--- config.mk ---
export PLATFORM = asap7
export DESIGN_NAME = ram_port_b_arbiter
export DESIGN_NICKNAME = d
export VERILOG_FILES = /design/src/rtl/pisa_mem_pkg.sv /design/src/rtl/rd_tag_pipe.sv /design/src/rtl/ram_port_b_arbiter.sv
export SDC_FILE = /design/constraint.sdc
export NUM_CORES = 1
export LEC_CHECK = 0
export ABC_AREA = 1
export BUFFER_PORTS_ARGS = -buffer_cell BUFx2_ASAP7_75t_R
export CAP_MARGIN = 20
export CORE_ASPECT_RATIO = 1.4
export CORE_MARGIN = 1.2
export CORE_UTILIZATION = 33
export CORNER = BC
export DETAILED_ROUTE_END_ITERATION = 8
export GPL_ROUTABILITY_DRIVEN = 0
export PLACE_DENSITY = 0.83
export SLEW_MARGIN = 10
export SYNTH_ARGS = -nofsm -noshare
export SYNTH_HDL_FRONTEND = slang
export SYNTH_SLANG_ARGS = --single-unit
--- constraint.sdc ---
# times in ps, capacitances in fF
create_clock -name clk -period 218 [get_ports clk]
set_clock_uncertainty 5 [all_clocks]
set_input_delay 65.4 -clock clk [delete_from_list [all_inputs] [get_ports clk]]
set_output_delay 65.4 -clock clk [all_outputs]
set_load 3 [all_outputs]
--- src/rtl/pisa_mem_pkg.sv ---
// pisa_mem_pkg: shared widths and types for the PISA data/frame RAM port B users
package pisa_mem_pkg;
  localparam int ADDR_W = 17;
  localparam int DATA_W = 32;
  localparam int BE_W = 4;
  typedef enum logic [1:0] {OWN_NONE, OWN_CPU, OWN_VGA} owner_t;
  typedef enum logic {NORMAL, CPU_FORCE} arb_state_t;
endpackage

--- src/rtl/rd_tag_pipe.sv ---
// rd_tag_pipe: RD_LATENCY-deep shift register of read-owner tags
module rd_tag_pipe import pisa_mem_pkg::*; #(
  parameter int RD_LATENCY = 2
) (
  input  logic   clk,
  input  logic   reset,
  input  owner_t tag_in,
  output owner_t tag_out
);
  owner_t stage [RD_LATENCY];
  always_ff @(posedge clk) begin
    if (reset) begin
      for (int i = 0; i < RD_LATENCY; i++) stage[i] <= OWN_NONE;
    end else begin
      stage[0] <= tag_in;
      for (int i = 1; i < RD_LATENCY; i++) stage[i] <= stage[i-1];
    end
  end
  assign tag_out = stage[RD_LATENCY-1];
endmodule

--- src/rtl/ram_port_b_arbiter.sv ---
// ram_port_b_arbiter: shares RAM port B between CPU and VGA, VGA priority with bounded CPU starvation
module ram_port_b_arbiter import pisa_mem_pkg::*; #(
  parameter int RD_LATENCY = 2,
  parameter int STARVE_LIMIT = 4
) (
  input  logic              clk,
  input  logic              reset,
  input  logic              cpu_req,
  input  logic              cpu_we,
  input  logic [ADDR_W-1:0] cpu_addr,
  input  logic [DATA_W-1:0] cpu_wdata,
  input  logic [BE_W-1:0]   cpu_be,
  output logic              cpu_gnt,
  output logic              cpu_rvalid,
  output logic [DATA_W-1:0] cpu_rdata,
  input  logic              vga_req,
  input  logic [ADDR_W-1:0] vga_addr,
  output logic              vga_gnt,
  output logic              vga_rvalid,
  output logic [DATA_W-1:0] vga_rdata,
  output logic [ADDR_W-1:0] address_b,
  output logic [BE_W-1:0]   byteena_b,
  output logic [DATA_W-1:0] data_b,
  output logic              wren_b,
  input  logic [DATA_W-1:0] q_b
);
  localparam int CW = $clog2(STARVE_LIMIT + 1);
  localparam logic [CW-1:0] LIM = CW'(STARVE_LIMIT);
  arb_state_t state;
  logic [CW-1:0] starve_cnt, cnt_next;
  logic force_cpu;
  owner_t tag_in, tag_out;
  always_comb begin
    force_cpu = state == CPU_FORCE;
    cpu_gnt = !reset && cpu_req && (force_cpu || !vga_req);
    vga_gnt = !reset && vga_req && !(force_cpu && cpu_req);
    cnt_next = (!cpu_req || cpu_gnt) ? '0 : (starve_cnt == LIM) ? starve_cnt : starve_cnt + 1'b1;
    address_b = cpu_gnt ? cpu_addr : vga_gnt ? vga_addr : '0;
    byteena_b = cpu_gnt ? cpu_be : vga_gnt ? {BE_W{1'b1}} : '0;
    data_b = cpu_gnt ? cpu_wdata : '0;
    wren_b = cpu_gnt && cpu_we;
    tag_in = cpu_gnt ? (cpu_we ? OWN_NONE : OWN_CPU) : vga_gnt ? OWN_VGA : OWN_NONE;
  end
  // Force is entered on the edge where the denial streak reaches the limit, so the CPU wins the very next cycle.
  always_ff @(posedge clk) begin
    if (reset) begin
      state <= NORMAL;
      starve_cnt <= '0;
    end else begin
      state <= (!force_cpu && cnt_next == LIM) ? CPU_FORCE : NORMAL;
      starve_cnt <= cnt_next;
    end
  end
  rd_tag_pipe #(.RD_LATENCY(RD_LATENCY)) u_tags (
    .clk(clk),
    .reset(reset),
    .tag_in(tag_in),
    .tag_out(tag_out)
  );
  assign cpu_rvalid = !reset && tag_out == OWN_CPU;
  assign vga_rvalid = !reset && tag_out == OWN_VGA;
  assign cpu_rdata = q_b;
  assign vga_rdata = q_b;
endmodule

==> out/summary.txt, run 1 <==
Post-Synthesis Cells: 209
first-pass iteration count of the detailed router: 3
Post-Layout Inst Area: 30.3 sq um
sequential share of power: 25.5%
final HPWL from detailed placement: 530 um
failing checks: setup timing
reg2reg start: force_cpu
first-pass GRT wire length: 898 um
Max Fclk: 4290 MHz
Worst Setup Start Kind: primary input
clk sinks: 8
crit path from: reset
WS Path Type: primary input to output port
cts hold-fix bufs: 0
Layout area overhead: 46.7%
flop2flop setup slack: 78 ps
Pint: 144 uW
worst setup margin: -15.0 ps
Avg Cell Area, Syn: 0.0986 sq um
Yosys Warn Count: 1
total track usage: 6.69%
Leak: 0.0211 uW
critical-path maximum fanout: 7
Net count, final: 400
I/O pin total: 229
core area: 60.5 sq um
Syn Nets: 316
clock root cell: BUFx2
via/cell ratio: 5.28
Finished Layout Cells: 359
max_slew headroom: 88.1%
RSZ-0062 raised after global routing: yes
Pwr Density: 7480 nW/um^2
Post-route DRC: 0
Die W: 9.08 um
placed insts: 351
largest net degree at the start of global routing: 20
peak supply drop: 0.00127 V
initial core utilization: 34.1%
Hold/Removal Path Class: register to register
Pwr Total: 226 uW
Crit Reg-Reg Endpoint: u_tags.stage[0][0]
DR iter-0 viols: 13
cell area after placement: 28.2 sq um
Seq cells post-synth: 8
status: finished, violations left
number of max-slew violations in the final report: 0
r2r worst-path depth: 6
share of post-route cells with drive strength above 1: 57.7%
Post-Syn Area: 20.6 sq um
post-route clock period utilization: 107%
register area share after synthesis: 11.3%
Port Buffers: 132
CTS clk-pin slew, worst paths: 11 ps
DIE HEIGHT: 11.8 um
total wire length: 599 um
vias in the first global route: 2002
Fin Setup TNS: -611 ps
worst setup slack after placement: -21.9 ps
GR Overflow Total: 0
Psw: 81.9 uW
H-tree Lvls: 1
via count: 1896
Req. time, crit path: 148 ps
sw frac: 36.2%
post-layout min period: 233 ps
worst-skew pair later-pin latency: 27 ps
Finish-stage setup viols: 55
Synth cell types: 17
Detail Route Antenna Nets: 0
CTS Buffer Depth: 2
WL/cell: 1.67 um
die footprint: 107 sq um
Diodes inserted: 0
Clk pwr share: 16.1%
Crit. End Element: output port
CTS tree: built
crit path DAT: 163 ps
Rows: 34
Worst-Margin Slew: 38.1 ps
Final Hold Fails: 0
Setup crit end: byteena_b[1]
max capacitance violation total: 0
CTS Buf Count: 3
logic gate share of total power: 58.4%
-- sequential cells by signal, indices dropped and copies added, names as in the netlist --
register and flops:
u_tags.stage 4, starve_cnt 3, force_cpu 1
-- worst min-delay path by stage --
stage | end | cells past startpoint | from
2_1_floorplan | u_tags.stage[0][2] | 1 | u_tags.stage[0][0]
3_3_place_gp | u_tags.stage[0][2] | 1 | u_tags.stage[0][0]
3_5_place_dp | u_tags.stage[0][2] | 1 | u_tags.stage[0][0]
4_1_cts | u_tags.stage[0][2] | 1 | u_tags.stage[0][0]
5_1_grt | u_tags.stage[0][3] | 1 | u_tags.stage[0][1]
6_report | u_tags.stage[0][2] | 1 | u_tags.stage[0][0]
-- through the flow --
stage,hold slack [ps],util [%]
final,28.2,50.0
after global routing,29.4,50.0
after CTS,28.3,49.9
after detailed placement,28.0,46.7
after global placement,27.7,46.7
after floorplan,27.4,-
-- power groups by stage --
stage | registers, uW | logic [uW] | clock network (uW)
finish | 57.8 | 132 | 36.4
global route | 57.9 | 138 | 39.4
CTS | 57.9 | 133 | 36.8
detailed placement | 59.4 | 122 | 0
global placement | 59.4 | 121 | 0
floorplan | 59.3 | 110 | 0
-- critical path: stages --
cell	delay (ps)
BUFx12f	10
INVx5	5
NAND2x2	11
INVx4	9
NAND2x2	15
BUFx6f	19
OAI21x1	8
BUFx3	17
-- placed cells by master, fill, tap and decap left out, types with 2 or more instances in the layout --
master / instances
NAND2x2: 5
INVx1: 28
BUFx6f: 15
DFFHQNx1: 8
BUFx2: 79
BUFx3: 61
NOR3x1: 2
NAND3x1: 17
AND3x1: 36
NOR2x1: 8
OAI21x1: 23
-- per-layer routing --
metal,vias up,track usage [%],wire length (um)
M1,763,-,-
M2,818,9.61,159
M3,163,12.2,230
M4,140,5.08,112
M5,12,6.60,96
M6,0,0.124,1
M7,-,0,0
-- area by class of cell --
class | count | area [sq um]
Clock buffer | 3 | 0.219
Fill cell | 291 | 30.2
Inverter | 31 | 1.49
Multi-Input combinational cell | 95 | 10.8
Sequential cell | 8 | 2.33
Tap cell | 68 | 1.98
Timing Repair Buffer | 154 | 13.4
-- cells in the mapped netlist --
library cell / n / area [sq um]
BUFx6f: 3 / 0.437
NAND2x2: 4 / 0.583
BUFx3: 3 / 0.262
XNOR2x2: 1 / 0.160
AND2x2: 1 / 0.0875
NOR2x1: 8 / 0.700
INVx4: 2 / 0.175
DFFHQNx1: 8 / 2.33
NOR3x1: 2 / 0.321
AND2x4: 1 / 0.146
BUFx12f: 2 / 0.525
OAI21x1: 23 / 2.68
BUFx2: 67 / 4.88
INVx1: 29 / 1.27
NAND2x1: 2 / 0.175
NAND3x1: 17 / 2.73
AND3x1: 36 / 3.15
-- kinds of logic (layout without fill, tap and decap cells) --
group / after synthesis / after routing / share of synthesized area, %
simple gates: 71 / 71 / 38.3
buf+inv: 106 / 188 / 36.6
xor+xnor: 1 / 1 / 0.778
flops: 8 / 8 / 11.3
compound gates: 23 / 23 / 13.0
-- timing repair --
| action | CTS | global route |
|---|---|---|
| cloned | 2 | 0 |
| setup endpoints to repair | 56 | 56 |
| hold endpoints to repair | 0 | 0 |
| setup buffers | 2 | 1 |
| gates resized for setup | 73 | 0 |
| pin swaps | 6 | 11 |
No activity file was read; power rests on OpenSTA's default activity.
==> inputs of run 2 (changes only) <==
Settings changed: ABC_AREA 1 to unset, CORE_UTILIZATION 33 to 29, PLACE_DENSITY 0.83 to 0.84.
==> run 2 against run 1 <==
  * The flow still finishes with violations (setup timing)
  * Combinational power hardly changed
  * Utilization rose by 4.6 points
  * Non-clock buffer count down 6
  * Final cell count down 16%
  * First-iteration DRC count grew to 2.6 times the previous value
  * Hold slack improved by 0.56 ps
  * Design area decreased by 6.9%
  * Die area down 10%
  * Highest routed layer unchanged
==> out/summary.txt, run 2 <==
Max Fclk: 4150 MHz
Crit. End Element: output port
Rows: 31
largest net degree at the start of global routing: 12
GR Overflow Total: 0
Seq cells post-synth: 8
Worst-Margin Slew: 40.4 ps
CTS clk-pin slew, worst paths: 11 ps
failing checks: setup timing
HP Start: u_tags.stage[0][1]
share of post-route cells with drive strength above 1: 89.1%
WL/cell: 2.17 um
worst-skew pair later-pin latency: 27 ps
DIE HEIGHT: 11.1 um
via/cell ratio: 5.55
die footprint: 95.7 sq um
worst hold stages: 1
Port Buffers: 132
RSZ-0062 raised after global routing: yes
first-pass iteration count of the detailed router: 2
Pwr Density: 7980 nW/um^2
Layout area overhead: 79.6%
flop2flop setup slack: 65 ps
fill cell count: 235
I/O pin total: 229
Die W: 8.62 um
Yosys Warn Count: 1
r2r worst-path depth: 5
clk sinks: 8
Finish-stage setup viols: 55
Post-route DRC: 0
Final Hold Fails: 0
Syn Nets: 266
Synth cell types: 23
first-pass GRT wire length: 936 um
post-route clock period utilization: 110%
hold path endpoint: u_tags.stage[0][3]
crit-path max cell delay: 22 ps
via count: 1670
CP delay by family, top: buffers and inverters
total track usage: 7.83%
placed insts: 286
DR iter-0 viols: 34
CTS Buf Count: 3
CTS tree: built
top-count cell post-synth: BUFx2
most frequent cells in the layout: BUFx2 (93), BUFx6f (44), AND2x2 (28), AO22x2 (17), DFFHQNx1 (8)
Net count, final: 348
Post-Synthesis Cells: 159
Synth top cells by count: BUFx2 (66), AND2x2 (35), AO22x1 (12)
worst setup margin: -22.8 ps
area leader, netlist: BUFx2
Post-Syn Area: 15.7 sq um
ys flop type: DFFHQNx1
core area: 51.5 sq um
Async S/R FF share, synth: 0%
CP max-delay cell: BUFx6f
max_slew headroom: 87.4%
Finished Layout Cells: 301
total wire length: 652 um
most common cell after layout, fill and taps aside: BUFx2
WS Path Type: primary input to output port
Req. time, crit path: 148 ps
final HPWL from detailed placement: 474 um
vias in the first global route: 1678
synth top area cells: BUFx2 (31%), AND2x2 (20%), DFFHQNx1 (15%)
CP cell instances: BUFx12f -> AOI211x1 -> BUFx6f -> BUFx12f -> AO22x2 -> BUFx6f
peak supply drop: 0.00230 V
Pwr Total: 225 uW
top register by number of flip-flops: u_tags.stage
Fin Setup TNS: -1047 ps
initial core utilization: 30.4%
post-synth top area share: 30.7%
max capacitance violation total: 0
cts hold-fix bufs: 0
number of max-slew violations in the final report: 0
CP Buf/Inv Count: 4
Leak: 0.0219 uW
post-layout min period: 241 ps
Worst Setup Start Kind: primary input
reg2reg start: force_cpu
Avg Cell Area, Syn: 0.0987 sq um
status: finished, violations left
crit path DAT: 170 ps
critical-path maximum fanout: 7
register area share after synthesis: 14.9%
H-tree Lvls: 1
clock root cell: BUFx2
Hold/Removal Path Class: register to register
Detail Route Antenna Nets: 0
CTS Buffer Depth: 2
Hold Slack: 28.7 ps
Crit Reg-Reg Endpoint: force_cpu
Diodes inserted: 0
Largest register FFs: 4
[run 2: changes by cell type in the layout (fill, tap and decap cells not counted), sizes merged, moves of 2 or more]
cell   delta
AO21      +4
NAND2     -6
AND3     -32
BUF       -6
AND2     +33
INV      -24
OR4       +2
OAI21    -22
OA211     +4
AO22     +17
NOR3      -2
NOR2      -6
NAND3    -17
[run 2: cells by family after synthesis]
family	synth area share (%)
buffers and inverters	36.8
AO/OA/AOI/OAI	21.0
AND/OR/NAND/NOR	26.3
flip-flops	14.9
XOR/XNOR	1.02
[run 2: worst max-delay path by stage]
stage | from | to | cells past startpoint
global route | vga_req | byteena_b[0] | 6
global placement | reset | address_b[10] | 5
finish | vga_req | address_b[9] | 6
CTS | vga_req | address_b[9] | 6
floorplan | cpu_req | data_b[10] | 5
detailed placement | reset | address_b[10] | 5
[run 2: metal layers]
metal	vias to the layer above	wire length, um	track usage [%]
M2	763	205	13.8
M1	619	-	-
M5	26	60	3.52
M6	0	4	0.730
M4	108	105	5.94
M3	154	275	15.0
M7	-	0	0
[run 2: power breakdown]
part	leakage, uW	internal, uW	switching [uW]
sequential	0.00131	56.8	1.16
clock	0.000130	18.4	18.0
combinational	0.0204	81.5	49.0
[run 2: stage by stage]
step | worst slack, ps | area (sq um) | utilization, %
detailed placement | -35.7 | 22.2 | 43.1
finish | -22.8 | 28.2 | 54.7
global route | -25.8 | 28.2 | 54.7
global placement | -35.0 | 22.2 | 43.1
floorplan | -0.984 | 15.7 | -
CTS | -20.8 | 26.9 | 52.2
[run 2: layout make-up]
| cell class | instances | area [sq um] | share of cell area, % |
|---|---|---|---|
| timing repair buffer | 148 | 15.1 | 53.7 |
| multi-input combinational | 73 | 8.28 | 29.4 |
| sequential | 8 | 2.33 | 8.28 |
| tap | 62 | 1.81 | 6.42 |
| inverter | 7 | 0.394 | 1.40 |
| clock buffer | 3 | 0.219 | 0.776 |
[run 2: worst register-to-register path, stage by stage (launching register included)]
cell and delay (ps):
DFFHQNx1 40, AOI211x1 20, BUFx6f 22, BUFx6f 21, OR4x1 27, AND3x2 14
[run 2: what timing repair did]
action                     CTS  global route
pin swaps                    5             3
gates resized for setup    100            29
gates cloned                 7             1
setup endpoints to repair   56            56
setup buffers                3             1
